[src/rtl/mux_2a1_reorden_pkg.sv]
// Shared types and defaults for the 2:1 lane recombiner.
// Selector encodings and default widths live here.
package mux_2a1_reorden_pkg;

    localparam int DATA_W_DEF     = 8;
    localparam int FIFO_DEPTH_DEF = 4;

    typedef enum logic {
        SEL0 = 1'b0,
        SEL1 = 1'b1
    } sel_e;

endpackage

[src/rtl/mux_2a1_reorden_fifo_lane.sv]
// Per-lane synchronous FIFO with free-running push side.
// A push on a full lane is dropped unless the same edge pops.
module mux_2a1_reorden_fifo_lane #(
    parameter int DATA_W     = 8,
    parameter int FIFO_DEPTH = 4
) (
    input  logic              clk,
    input  logic              reset,
    input  logic              push,
    input  logic              pop,
    input  logic [DATA_W-1:0] data_in,
    output logic [DATA_W-1:0] head,
    output logic              full,
    output logic              empty,
    output logic              drop
);

    localparam int PTR_W = $clog2(FIFO_DEPTH);

    logic [DATA_W-1:0] mem_q [FIFO_DEPTH];
    logic [DATA_W-1:0] mem_d [FIFO_DEPTH];
    logic [PTR_W-1:0]  rd_ptr_q, rd_ptr_d;
    logic [PTR_W-1:0]  wr_ptr_q, wr_ptr_d;
    logic [PTR_W:0]    count_q, count_d;
    logic              pop_ok;
    logic              accept;

    assign full  = (count_q == (PTR_W+1)'(FIFO_DEPTH));
    assign empty = (count_q == '0);
    assign head  = mem_q[rd_ptr_q];

    // Next pointer/count/storage; a pop frees the slot a full push needs.
    always_comb begin
        mem_d    = mem_q;
        rd_ptr_d = rd_ptr_q;
        wr_ptr_d = wr_ptr_q;
        count_d  = count_q;
        pop_ok   = pop && !empty;
        accept   = push && (!full || pop_ok);
        drop     = push && full && !pop_ok;
        if (accept) begin
            mem_d[wr_ptr_q] = data_in;
            wr_ptr_d        = wr_ptr_q + PTR_W'(1);
        end
        if (pop_ok) begin
            rd_ptr_d = rd_ptr_q + PTR_W'(1);
        end
        if (accept && !pop_ok) begin
            count_d = count_q + (PTR_W+1)'(1);
        end else if (pop_ok && !accept) begin
            count_d = count_q - (PTR_W+1)'(1);
        end
    end

    // FIFO state registers with synchronous clear.
    always_ff @(posedge clk) begin
        if (reset) begin
            for (int i = 0; i < FIFO_DEPTH; i++) begin
                mem_q[i] <= '0;
            end
            rd_ptr_q <= '0;
            wr_ptr_q <= '0;
            count_q  <= '0;
        end else begin
            mem_q    <= mem_d;
            rd_ptr_q <= rd_ptr_d;
            wr_ptr_q <= wr_ptr_d;
            count_q  <= count_d;
        end
    end

endmodule

[src/rtl/mux_2a1_reorden.sv]
// Recombines two demuxed lanes into one stream, strictly lane0, lane1, ...
// Each lane is buffered; an alternating selector drains into a registered output.
module mux_2a1_reorden
    import mux_2a1_reorden_pkg::*;
#(
    parameter int DATA_W     = DATA_W_DEF,
    parameter int FIFO_DEPTH = FIFO_DEPTH_DEF
) (
    input  logic              clk,
    input  logic              reset,
    input  logic [DATA_W-1:0] data_in0,
    input  logic              valid_in0,
    input  logic [DATA_W-1:0] data_in1,
    input  logic              valid_in1,
    output logic [DATA_W-1:0] data_out,
    output logic              valid_out,
    output logic              full0,
    output logic              full1,
    output logic              overflow_err
);

    sel_e              sel_q, sel_d;
    logic [DATA_W-1:0] data_out_q, data_out_d;
    logic              valid_out_q, valid_out_d;
    logic              overflow_q, overflow_d;
    logic [DATA_W-1:0] head0, head1;
    logic              empty0, empty1;
    logic              drop0, drop1;
    logic              pop0, pop1;

    mux_2a1_reorden_fifo_lane #(
        .DATA_W     (DATA_W),
        .FIFO_DEPTH (FIFO_DEPTH)
    ) u_lane0 (
        .clk     (clk),
        .reset   (reset),
        .push    (valid_in0),
        .pop     (pop0),
        .data_in (data_in0),
        .head    (head0),
        .full    (full0),
        .empty   (empty0),
        .drop    (drop0)
    );

    mux_2a1_reorden_fifo_lane #(
        .DATA_W     (DATA_W),
        .FIFO_DEPTH (FIFO_DEPTH)
    ) u_lane1 (
        .clk     (clk),
        .reset   (reset),
        .push    (valid_in1),
        .pop     (pop1),
        .data_in (data_in1),
        .head    (head1),
        .full    (full1),
        .empty   (empty1),
        .drop    (drop1)
    );

    // Selector: wait on the expected lane, never skip it.
    always_comb begin
        sel_d       = sel_q;
        data_out_d  = data_out_q;
        valid_out_d = 1'b0;
        pop0        = 1'b0;
        pop1        = 1'b0;
        overflow_d  = overflow_q | drop0 | drop1;
        unique case (sel_q)
            SEL0: begin
                if (!empty0) begin
                    pop0        = 1'b1;
                    data_out_d  = head0;
                    valid_out_d = 1'b1;
                    sel_d       = SEL1;
                end
            end
            SEL1: begin
                if (!empty1) begin
                    pop1        = 1'b1;
                    data_out_d  = head1;
                    valid_out_d = 1'b1;
                    sel_d       = SEL0;
                end
            end
            default: sel_d = SEL0;
        endcase
    end

    // Selector state, output register and sticky overflow flag.
    always_ff @(posedge clk) begin
        if (reset) begin
            sel_q       <= SEL0;
            data_out_q  <= '0;
            valid_out_q <= 1'b0;
            overflow_q  <= 1'b0;
        end else begin
            sel_q       <= sel_d;
            data_out_q  <= data_out_d;
            valid_out_q <= valid_out_d;
            overflow_q  <= overflow_d;
        end
    end

    assign data_out     = data_out_q;
    assign valid_out    = valid_out_q;
    assign overflow_err = overflow_q;

endmodule
[config.mk]
export PLATFORM = asap7
export DESIGN_NAME = mux_2a1_reorden
export DESIGN_NICKNAME = d
export VERILOG_FILES = /design/src/rtl/mux_2a1_reorden_pkg.sv /design/src/rtl/mux_2a1_reorden_fifo_lane.sv /design/src/rtl/mux_2a1_reorden.sv
export SDC_FILE = /design/constraint.sdc
export NUM_CORES = 1
export LEC_CHECK = 0
export BUFFER_PORTS_ARGS = -buffer_cell BUFx3_ASAP7_75t_R
export CAP_MARGIN = 20
export CORE_UTILIZATION = 36
export CORNER = BC
export DETAILED_ROUTE_END_ITERATION = 12
export SLEW_MARGIN = 20
export SYNTH_ARGS = -nofsm -noshare
export SYNTH_HDL_FRONTEND = slang
export SYNTH_SLANG_ARGS = --single-unit
[constraint.sdc]
# times in ps, capacitances in fF
create_clock -name clk -period 385 [get_ports clk]
set_input_delay 38.5 -clock clk [delete_from_list [all_inputs] [get_ports clk]]
set_output_delay 38.5 -clock clk [all_outputs]
set_load 2 [all_outputs]
==> flow_metrics.py, run 1 <==
metrics = {
    "status": {
        "status": "completed",
    },
    "worst_setup_path": {
        "cp.required_ps": 426,
        "slowest_stage": "DFFHQNx1",
        "cp_num_buf_inv": 1,
        "crit_family": "flip-flops",
        "end_kind": "flop",
        "cp_num_cells": 4,
        "critical_path_peak_fanout": 21,
        "cp_slowest_stage_delay_ps": 85,
        "path_class": "flop to flop",
        "arrival_ps": 296,
        "reg2reg_depth": 4,
        "startpoint_type": "flop",
        "crit_chain": "INVx1 -> OA211x2 -> AND2x2 -> AO31x2",
    },
    "run": {
        "max_cap_violations": 0,
    },
    "final_layout": {
        "finish.utilization_pct": 38.93,
        "areaGrowthSynthToFinish_pct": 6.704,
        "diodes": 0,
        "design_area_sq_um": 71.24,
        "drive_above_1_share_pct": 32.48,
        "fillers": 877,
        "final_cell_count_no_fill": 605,
        "final_nets": 520,
    },
    "sta": {
        "finClkSkew_ps": 3.069,
        "worst_slack_ps": 129.9,
        "hold_viol_final": 0,
        "worst_slew_pin_slew_ps": 157.8,
        "maxSlewViolCount": 0,
        "setup_viol": 0,
        "hold_slack_ps": 9.658,
        "rsz0062_at_grt": "false",
        "max_freq_ghz": 3.920,
        "post-route-period-util_pct": 66.26,
        "slew_headroom_pct": 50.67,
        "setup_tns_ps": 0,
        "fin_crit_ps": 255.1,
    },
    "synth": {
        "synth_nets": 518,
        "netlist_area_sq_um": 66.76,
        "netlist_instances": 498,
        "yosys_register_bits": 89,
        "yosysSeqAreaShare_pct": 38.87,
        "yosysWarningCount": 1,
        "synth_cell_types": 33,
        "syn_avg_cell_area_sq_um": 0.1341,
    },
    "clock_tree": {
        "h-tree-depth": 3,
        "clock_latency_ps": 48,
        "cts_resized": 0,
        "clk_path_buf_depth": 2,
        "cts_sinks": 89,
        "cts-root-buf": "BUFx4",
        "cts_made_buffers": 9,
        "cts_setup_buffers": 0,
        "path_clk_slew_ps": 20,
        "cts_tree": "built",
        "holdBufCountCts": 0,
    },
    "place": {
        "dp.cells": 589,
        "place.gp.congestion": 0.5206,
        "portBuffers": 31,
        "place_ws_ps": 130.9,
        "dpl-instance-area_sq_um": 68.67,
        "dp_hpwl_um": 891.3,
    },
    "worst_hold_path": {
        "min_path_type": "input port to flop",
        "hold_depth": 2,
    },
    "die": {
        "fp.dieW_um": 15.62,
        "row_count": 50,
        "fp.coreArea_sq_um": 183.0,
        "die-height_um": 15.62,
        "dieArea_sq_um": 243.9,
        "ioPinCount": 32,
        "start_util_pct": 36.49,
    },
    "global_route": {
        "grt_usage_pct": 6.513,
        "overflow": 0,
        "grt_pass1_vias": 4318,
        "grt_max_degree": 41,
        "grt_first_pass_wirelength_um": 2049,
    },
    "routing": {
        "routed_wl_um": 1289,
        "via_per_inst": 7.511,
        "drt-initial-drc-count": 112,
        "route.antenna.remaining_nets": 0,
        "vias": 4544,
        "drt_first_pass_iters": 4,
        "wl_per_cell_um": 2.131,
        "drc": 0,
    },
    "power": {
        "p_per_area_nw_per_um2": 14250,
        "power.static_leakage_nw": 42.41,
        "irDropWorstVdd_uv": 4046,
        "total_power_mw": 1.015,
    },
}
-- metal layers --
metal / GRT usage [%] / routed length, um / vias up
M6: 0 / 0 / 0
M5: 2.595 / 45 / 0
M7: 0 / 0 / -
M2: 14.73 / 531 / 2528
M4: 1.433 / 78 / 38
M3: 12.98 / 633 / 219
M1: - / - / 1759
-- where the power goes --
group / switching, mW / total (mW) / internal (mW)
clock network: 0.123 / 0.296 / 0.173
logic: 0.122 / 0.264 / 0.142
registers: 0.0548 / 0.455 / 0.400
total: 0.300 / 1.01 / 0.715
-- layout make-up --
type / count / area, sq um / area share [%]
Sequential cell: 89 / 25.95 / 36.43
Inverter: 76 / 3.353 / 4.707
Clock buffer: 15 / 2.493 / 3.500
Timing Repair Buffer: 33 / 2.887 / 4.052
Tap cell: 100 / 2.916 / 4.093
Multi-Input combinational cell: 291 / 33.56 / 47.11
Clock inverter: 1 / 0.07290 / 0.1023
-- state kept, by name, indices dropped and copies added (netlist names) --
| register | flops |
|---|---|
| data_out | 8 |
| overflow_err | 1 |
| sel_q | 1 |
| u_lane0.count_q | 3 |
| u_lane0.mem_q | 32 |
| u_lane0.rd_ptr_q | 2 |
| u_lane0.wr_ptr_q | 2 |
| u_lane1.count_q | 3 |
| u_lane1.mem_q | 32 |
| u_lane1.rd_ptr_q | 2 |
| u_lane1.wr_ptr_q | 2 |
| valid_out | 1 |
-- worst register-to-register path: cells and delay by family, from the launching register on --
| family | cells | stage delay (ps) |
|---|---|---|
| simple gates | 1 | 20 |
| flops | 1 | 85 |
| buf+inv | 1 | 79 |
| compound gates | 2 | 63 |
-- path summary, 6_finish.rpt --
check | slack [ps] | endpoint | start
worst max-delay path | 130 | data_out[4]$_SDFFE_PP0P_ | sel_q$_SDFF_PP0_
worst min-delay path | 10 | u_lane0.mem_q[27]$_SDFFE_PP0P_ | data_in0[3]
worst max register to register | 130 | data_out[4]$_SDFFE_PP0P_ | sel_q$_SDFF_PP0_
worst min register to register | 41 | u_lane1.mem_q[31]$_SDFFE_PP0P_ | u_lane1.mem_q[31]$_SDFFE_PP0P_
-- cells by family (layout without fill, tap and decap cells) --
logic type | Yosys count | count (layout) | synth area share (%)
compound gates | 158 | 158 | 31.54
simple gates | 130 | 130 | 18.02
buf+inv | 118 | 125 | 10.85
flops | 89 | 89 | 38.87
xor+xnor | 3 | 3 | 0.7207
-- placed cells by master (no fill, tap or decap) --
| cell | n |
|---|---|
| AND2x2 | 16 |
| AND2x4 | 1 |
| AND3x1 | 6 |
| AND4x1 | 4 |
| AO21x1 | 32 |
| AO221x1 | 2 |
| AO31x2 | 6 |
| AO32x1 | 4 |
| AOI21x1 | 1 |
| AOI221x1 | 32 |
| BUFx2 | 2 |
| BUFx24 | 3 |
| BUFx3 | 33 |
| BUFx4 | 9 |
| BUFx4f | 1 |
| DFFHQNx1 | 89 |
| INVx1 | 74 |
| INVx2 | 2 |
| INVx3 | 1 |
| NAND2x1 | 39 |
| NAND2x2 | 1 |
| NAND3x1 | 2 |
| NOR2x1 | 19 |
| NOR2x2 | 3 |
| OA211x2 | 72 |
| OA21x2 | 7 |
| OA31x2 | 1 |
| OAI21x1 | 1 |
| OR2x2 | 3 |
| OR3x1 | 26 |
| OR4x1 | 9 |
| OR5x1 | 1 |
| XNOR2x2 | 3 |
-- synth_stat cells --
master	n	area, sq um
OA21x2	7	0.7144
NAND2x2	1	0.1458
BUFx2	23	1.677
BUFx3	10	0.8748
BUFx4f	2	0.2333
OA31x2	1	0.2187
NAND2x1	39	3.412
NOR2x1	19	1.662
XNOR2x2	3	0.4811
INVx1	74	3.237
OA211x2	72	8.398
BUFx12f	1	0.2624
NAND3x1	2	0.3208
AND2x2	16	1.400
OR4x1	9	0.9185
BUFx6f	5	0.7290
OAI21x1	1	0.1166
INVx2	2	0.1166
AND2x4	1	0.1458
OR5x1	1	0.1166
AND4x1	4	0.4082
AO221x1	2	0.2916
AO31x2	6	1.400
DFFHQNx1	89	25.95
AND3x1	6	0.5249
OR3x1	26	2.274
AO32x1	4	0.4666
AOI221x1	32	6.532
AOI21x1	1	0.1166
OR2x2	3	0.2624
BUFx5	1	0.1166
AO21x1	32	2.799
NOR2x2	3	0.4374
Power figures use the tool's default switching activity.
==> inputs of run 2 (changes only) <==
==> constraint.sdc (replaced) <==
# times in ps, capacitances in fF
create_clock -name clk -period 207 [get_ports clk]
set_input_delay 20.7 -clock clk [delete_from_list [all_inputs] [get_ports clk]]
set_output_delay 20.7 -clock clk [all_outputs]
set_load 2 [all_outputs]
==> flow_metrics.py, run 2 (synthesized netlist as in run 1, its figures left out) <==
metrics = {
    "routing": {
        "drc": 0,
        "wl_m4_um": 66,
        "route.antenna.remaining_nets": 0,
        "wl_m2_um": 578,
        "routed_wl_um": 1305,
        "drt-initial-drc-count": 127,
        "wl_per_cell_um": 2.036,
        "drt_first_pass_iters": 3,
        "dr_wl_m3_um": 616,
        "vias": 4583,
        "via_per_inst": 7.150,
    },
    "global_route": {
        "grt_max_degree": 36,
        "grt_usage_pct": 6.632,
        "overflow": 0,
        "grt_pass1_vias": 4321,
        "grt_first_pass_wirelength_um": 2078,
    },
    "worst_setup_path": {
        "cp.required_ps": 186,
        "cp_slowest_stage_delay_ps": 57,
        "arrival_ps": 162,
        "crit_family": "flip-flops",
        "crit_top_cell": "AND2x2",
        "critical_path_peak_fanout": 7,
        "crit_chain": "AND2x2 -> AND2x2 -> BUFx3",
        "path_class": "flop to output pin",
        "end_kind": "output pin",
        "cp_num_buf_inv": 1,
        "slowest_stage": "DFFHQNx1",
        "startpoint_type": "flop",
    },
    "power": {
        "internal_power_mw": 1.336,
        "p_per_area_nw_per_um2": 25700,
        "total_power_mw": 1.912,
        "power.static_leakage_nw": 45.43,
        "p_sw_uw": 575.2,
        "irDropWorstVdd_uv": 5203,
        "pwr-share-comb_pct": 30.0,
        "p_clk_share_pct": 28.5,
        "sw_frac_of_total_pct": 30.09,
        "seq_power_share_pct": 41.5,
    },
    "clock_tree": {
        "clk_path_buf_depth": 2,
        "h-tree-depth": 3,
        "cts_sinks": 89,
        "cts_setup_buffers": 0,
        "cts_tree": "built",
        "cts_resized": 0,
        "cts_made_buffers": 9,
        "clock_latency_ps": 49,
        "path_clk_slew_ps": 22,
        "cts-root-buf": "BUFx4",
    },
    "sta": {
        "slew_headroom_pct": 75.24,
        "maxSlewViolCount": 0,
        "setup_tns_ps": 0,
        "fin_crit_ps": 182.6,
        "hold_viol_final": 0,
        "rsz0062_at_grt": "false",
        "worst_slack_ps": 24.44,
        "max_freq_ghz": 5.478,
        "worst_slew_pin_slew_ps": 79.23,
        "post-route-period-util_pct": 88.20,
        "finClkSkew_ps": 3.405,
        "setup_viol": 0,
    },
    "final_layout": {
        "mostFrequentLayoutCells": "DFFHQNx1 (89), INVx1 (74), OA211x2 (72), BUFx3 (49), NAND2x1 (39)",
        "areaGrowthSynthToFinish_pct": 11.42,
        "final_nets": 556,
        "diodes": 0,
        "final_common_cell": "DFFHQNx1",
        "drive_above_1_share_pct": 36.97,
        "final_cell_count_no_fill": 641,
    },
    "run": {
        "max_cap_violations": 0,
    },
    "die": {
        "dieArea_sq_um": 243.9,
        "fp.dieW_um": 15.62,
        "ioPinCount": 32,
        "fp.coreArea_sq_um": 183.0,
        "die-height_um": 15.62,
        "row_count": 50,
        "start_util_pct": 36.49,
    },
    "place": {
        "dp.cells": 607,
        "place_ws_ps": 24.97,
        "place.gp.congestion": 0.5306,
        "portBuffers": 31,
        "dp_hpwl_um": 915.5,
    },
    "worst_hold_path": {
        "min_path_type": "input port to flop",
    },
    "status": {
        "status": "completed",
    },
}
run 2: cell count changes in the layout (fill, tap and decap cells not counted):
cell and change:
BUFx2 +16, BUFx3 +16, BUFx12 +4, BUFx24 -2
BUFx6f +2, BUFx4f -1, CKINVDCx5p33 +1, INVx3 -1
INVx5 +1
run 2: metrics by stage:
step / utilization [%] / hold slack, ps / area (sq um)
finish: 40.65 / 2.868 / 74.39
global route: 40.65 / 0.1258 / 74.39
CTS: 40.65 / 1.554 / 74.39
detailed placement: 38.45 / 39.92 / 70.36
global placement: 38.45 / 39.74 / 70.36
floorplan: - / 31.22 / 66.76
run 2: power by group through the flow:
stage | Combinational [mW] | Sequential, mW | Clock (mW)
final | 0.573 | 0.793 | 0.546
after detailed placement | 0.566 | 0.819 | 0
after global routing | 0.601 | 0.797 | 0.569
after global placement | 0.561 | 0.819 | 0
after floorplan | 0.509 | 0.799 | 0
after CTS | 0.575 | 0.793 | 0.551
run 2: layer usage:
metal	GRT usage, %	part of all wire, %	vias up
M6	0	0	0
M4	1.497	5.1	35
M5	2.595	3.3	0
M2	16.01	44	2566
M1	-	-	1831
M7	0	0	-
M3	12.38	47	151
run 2: final timing paths:
path / cells after the start / startpoint / to / slack [ps]
setup / recovery: 3 / u_lane0.count_q[1]$_SDFFE_PP0P_ / full0 / 24
hold / removal: 4 / data_in1[6] / u_lane1.mem_q[14]$_SDFFE_PP0P_ / 3
setup reg to reg: 5 / u_lane0.count_q[0]$_SDFFE_PP0P_ / u_lane0.mem_q[24]$_SDFFE_PP0P_ / 27
hold reg to reg: 1 / u_lane1.mem_q[31]$_SDFFE_PP0P_ / u_lane1.mem_q[31]$_SDFFE_PP0P_ / 40
run 2: layout make-up:
| cell class | instances | area [sq um] |
|---|---|---|
| Clock buffer | 14 | 2.289 |
| Clock inverter | 2 | 0.4228 |
| Fill cell | 883 | 108.6 |
| Inverter | 76 | 3.353 |
| Multi-Input combinational cell | 291 | 33.56 |
| Sequential cell | 89 | 25.95 |
| Tap cell | 100 | 2.916 |
| Timing Repair Buffer | 69 | 5.890 |
run 2: worst reg2reg max path: stages, from the launching register on:
cell and delay [ps]:
DFFHQNx1 55, NAND2x1 19, OA211x2 39, BUFx3 26, AO21x1 15, OA211x2 19
run 2: timing repair:
item | in CTS | in global routing
endpoints found under the setup margin | 0 | 0
hold buffers | 18 | 0
endpoints found under the hold margin | 58 | 0
==> inputs of run 3 (changes only) <==
--- a/config.mk
+++ b/config.mk
@@ -5,6 +5,7 @@
 export SDC_FILE = /design/constraint.sdc
 export NUM_CORES = 1
 export LEC_CHECK = 0
+export ABC_AREA = 1
 export BUFFER_PORTS_ARGS = -buffer_cell BUFx3_ASAP7_75t_R
 export CAP_MARGIN = 20
 export CORE_UTILIZATION = 36
==> flow_metrics.py, run 3 <==
metrics = {
    "final_layout": {
        "final_common_cell": "DFFHQNx1",
        "diodes": 0,
        "drive_above_1_share_pct": 33.94,
        "final_nets": 622,
        "areaGrowthSynthToFinish_pct": 13.97,
        "mostFrequentLayoutCells": "DFFHQNx1 (89), AO21x1 (74), OAI21x1 (58), NOR2x1 (50), BUFx3 (48)",
        "fillers": 906,
    },
    "clock_tree": {
        "path_clk_slew_ps": 20,
        "h-tree-depth": 3,
        "clk_path_buf_depth": 2,
        "cts-root-buf": "BUFx4",
        "cts_sinks": 89,
        "cts_tree": "built",
        "cts_made_buffers": 9,
        "clock_latency_ps": 49,
    },
    "worst_hold_path": {
        "min-delay-start": "valid_in0",
        "hold_end": "u_lane0.count_q[0]$_SDFFE_PP0P_",
        "hold_depth": 4,
        "min_path_type": "input port to flop",
    },
    "sta": {
        "rsz0062_at_grt": "false",
        "setup_viol": 0,
        "finClkSkew_ps": 2.856,
        "hold_viol_final": 0,
        "max_freq_ghz": 5.076,
        "setup_tns_ps": 0,
        "worst_slack_ps": 9.989,
        "worst_slew_pin_slew_ps": 86.13,
        "maxSlewViolCount": 0,
        "slew_headroom_pct": 73.09,
        "fin_crit_ps": 197.0,
        "post-route-period-util_pct": 95.17,
    },
    "routing": {
        "top_layer": "M5",
        "wl_m2_um": 576,
        "drc": 0,
        "wl_m4_um": 67,
        "routed_wl_um": 1294,
        "vias": 4606,
        "drt_first_pass_iters": 3,
        "drt-initial-drc-count": 64,
        "wl_per_cell_um": 1.830,
        "via_per_inst": 6.515,
        "dr_wl_m3_um": 615,
        "route.antenna.remaining_nets": 0,
    },
    "worst_setup_path": {
        "end_kind": "flop",
        "reg2reg_depth": 6,
        "critPathLaunch": "sel_q$_SDFF_PP0_",
        "reg2reg_slack_ps": 10,
        "arrival_ps": 239,
        "r2r-start": "sel_q$_SDFF_PP0_",
        "startpoint_type": "flop",
        "cp.required_ps": 249,
        "path_class": "flop to flop",
        "r2r_end": "u_lane1.mem_q[7]$_SDFFE_PP0P_",
        "critical_path_peak_fanout": 17,
    },
    "synth": {
        "synthTopCellsByArea": "DFFHQNx1 (38%), OAI21x1 (9.8%), AO21x1 (9.4%)",
        "yosysWarningCount": 1,
        "synth_most_common_cell": "DFFHQNx1",
        "syn_avg_cell_area_sq_um": 0.1302,
        "yosysSeqAreaShare_pct": 37.69,
        "synth_top_area_cell": "DFFHQNx1",
        "netlist_area_sq_um": 68.86,
        "async_flop_share_pct": 0,
        "netlist_instances": 529,
        "ys.flop_type": "DFFHQNx1",
        "synth_cell_types": 30,
        "synthTopCellsByCount": "DFFHQNx1 (89), AO21x1 (74), OAI21x1 (58), NOR2x1 (50)",
        "yosys_register_bits": 89,
        "synth_nets": 549,
        "synth_top_area_share_pct": 37.69,
    },
    "global_route": {
        "grt_first_pass_wirelength_um": 2120,
        "grt_usage_pct": 6.621,
        "grt_pass1_vias": 4528,
        "grt_max_degree": 21,
        "overflow": 0,
    },
    "die": {
        "ioPinCount": 32,
        "row_count": 50,
        "fp.dieW_um": 15.83,
        "fp.coreArea_sq_um": 185.9,
        "dieArea_sq_um": 250.6,
        "start_util_pct": 37.04,
        "die-height_um": 15.83,
    },
    "place": {
        "place.gp.congestion": 0.5497,
        "place_ws_ps": 10.79,
        "dp_hpwl_um": 885.1,
        "portBuffers": 31,
    },
    "run": {
        "max_cap_violations": 0,
    },
    "power": {
        "power.static_leakage_nw": 48.67,
        "total_power_mw": 2.307,
        "irDropWorstVdd_uv": 9217,
        "p_per_area_nw_per_um2": 29390,
    },
    "status": {
        "status": "completed",
    },
}
## run 3: cell count changes after synthesis, sizes merged, moves of 38 or more
| cell | change |
|---|---|
| OA211 | -72 |
| OAI21 | +57 |
| NOR2 | +44 |
| AO21 | +42 |
| INV | -40 |
| AOI21 | +38 |
## run 3: layout make-up
cell class,count,area [sq um],area share (%)
clock inverters,2,0.1750,0.2229
inverters,36,1.779,2.266
flip-flops and latches,89,25.95,33.07
multi-input cells,374,38.21,48.69
clock buffers,14,1.895,2.415
well taps,100,2.916,3.715
repair buffers,92,7.552,9.623
## run 3: metrics by stage
step | std cells | utilization [%] | area [sq um] | hold slack, ps
final | 707 | 42.22 | 78.48 | 2.785
after global routing | 707 | 42.22 | 78.48 | 1.898
after CTS | 706 | 42.17 | 78.40 | 0.3030
after detailed placement | 649 | 39.45 | 73.34 | 39.51
after global placement | 649 | 39.45 | 73.34 | 39.42
after floorplan | 529 | - | 68.86 | 23.33
## run 3: worst max path at each step
| stage | to | slack [ps] | depth (start not counted) |
|---|---|---|---|
| 2_1_floorplan | u_lane0.mem_q[29]$_SDFFE_PP0P_ | 16 | 7 |
| 3_3_place_gp | u_lane1.mem_q[25]$_SDFFE_PP0P_ | 11 | 6 |
| 3_5_place_dp | u_lane1.mem_q[25]$_SDFFE_PP0P_ | 11 | 6 |
| 4_1_cts | u_lane1.mem_q[25]$_SDFFE_PP0P_ | 7 | 6 |
| 5_1_grt | u_lane1.mem_q[7]$_SDFFE_PP0P_ | 4 | 6 |
| 6_report | u_lane1.mem_q[7]$_SDFFE_PP0P_ | 10 | 6 |
## run 3: routing by layer
layer	GRT usage, %	vias to the layer above
M7	0	-
M6	0	0
M5	2.396	0
M4	1.415	26
M3	12.72	136
M2	15.75	2550
M1	-	1894
## run 3: kinds of logic (layout without fill, tap and decap cells)
family	count (synthesis)	after routing	share of synthesized area, %
compound gates	192	192	29.13
simple gates	181	181	26.11
xor+xnor	1	1	0.2329
buf+inv	66	144	6.839
flops	89	89	37.69
## run 3: worst max-delay path, stage by stage (launching register included)
cell and delay, ps:
DFFHQNx1 58, INVx6 14, OAI21x1 28, NOR2x2 21, NAND2x2 31, OAI21x1 17, NOR2x2 8
## run 3: where the power goes
group	leakage (nW)	switching (mW)	total (mW)	internal, mW
Clock	1.72	0.235	0.471	0.236
Sequential	14.5	0.0726	0.871	0.798
Combinational	32.4	0.553	0.965	0.412
Total	48.7	0.861	2.31	1.45
## run 3: what timing repair did
action | in CTS | in global routing
endpoints found under the setup margin | 0 | 5
endpoints found under the hold margin | 69 | 2
gates resized for setup | 0 | 1
hold buffers | 41 | 1
setup buffers | 0 | 0
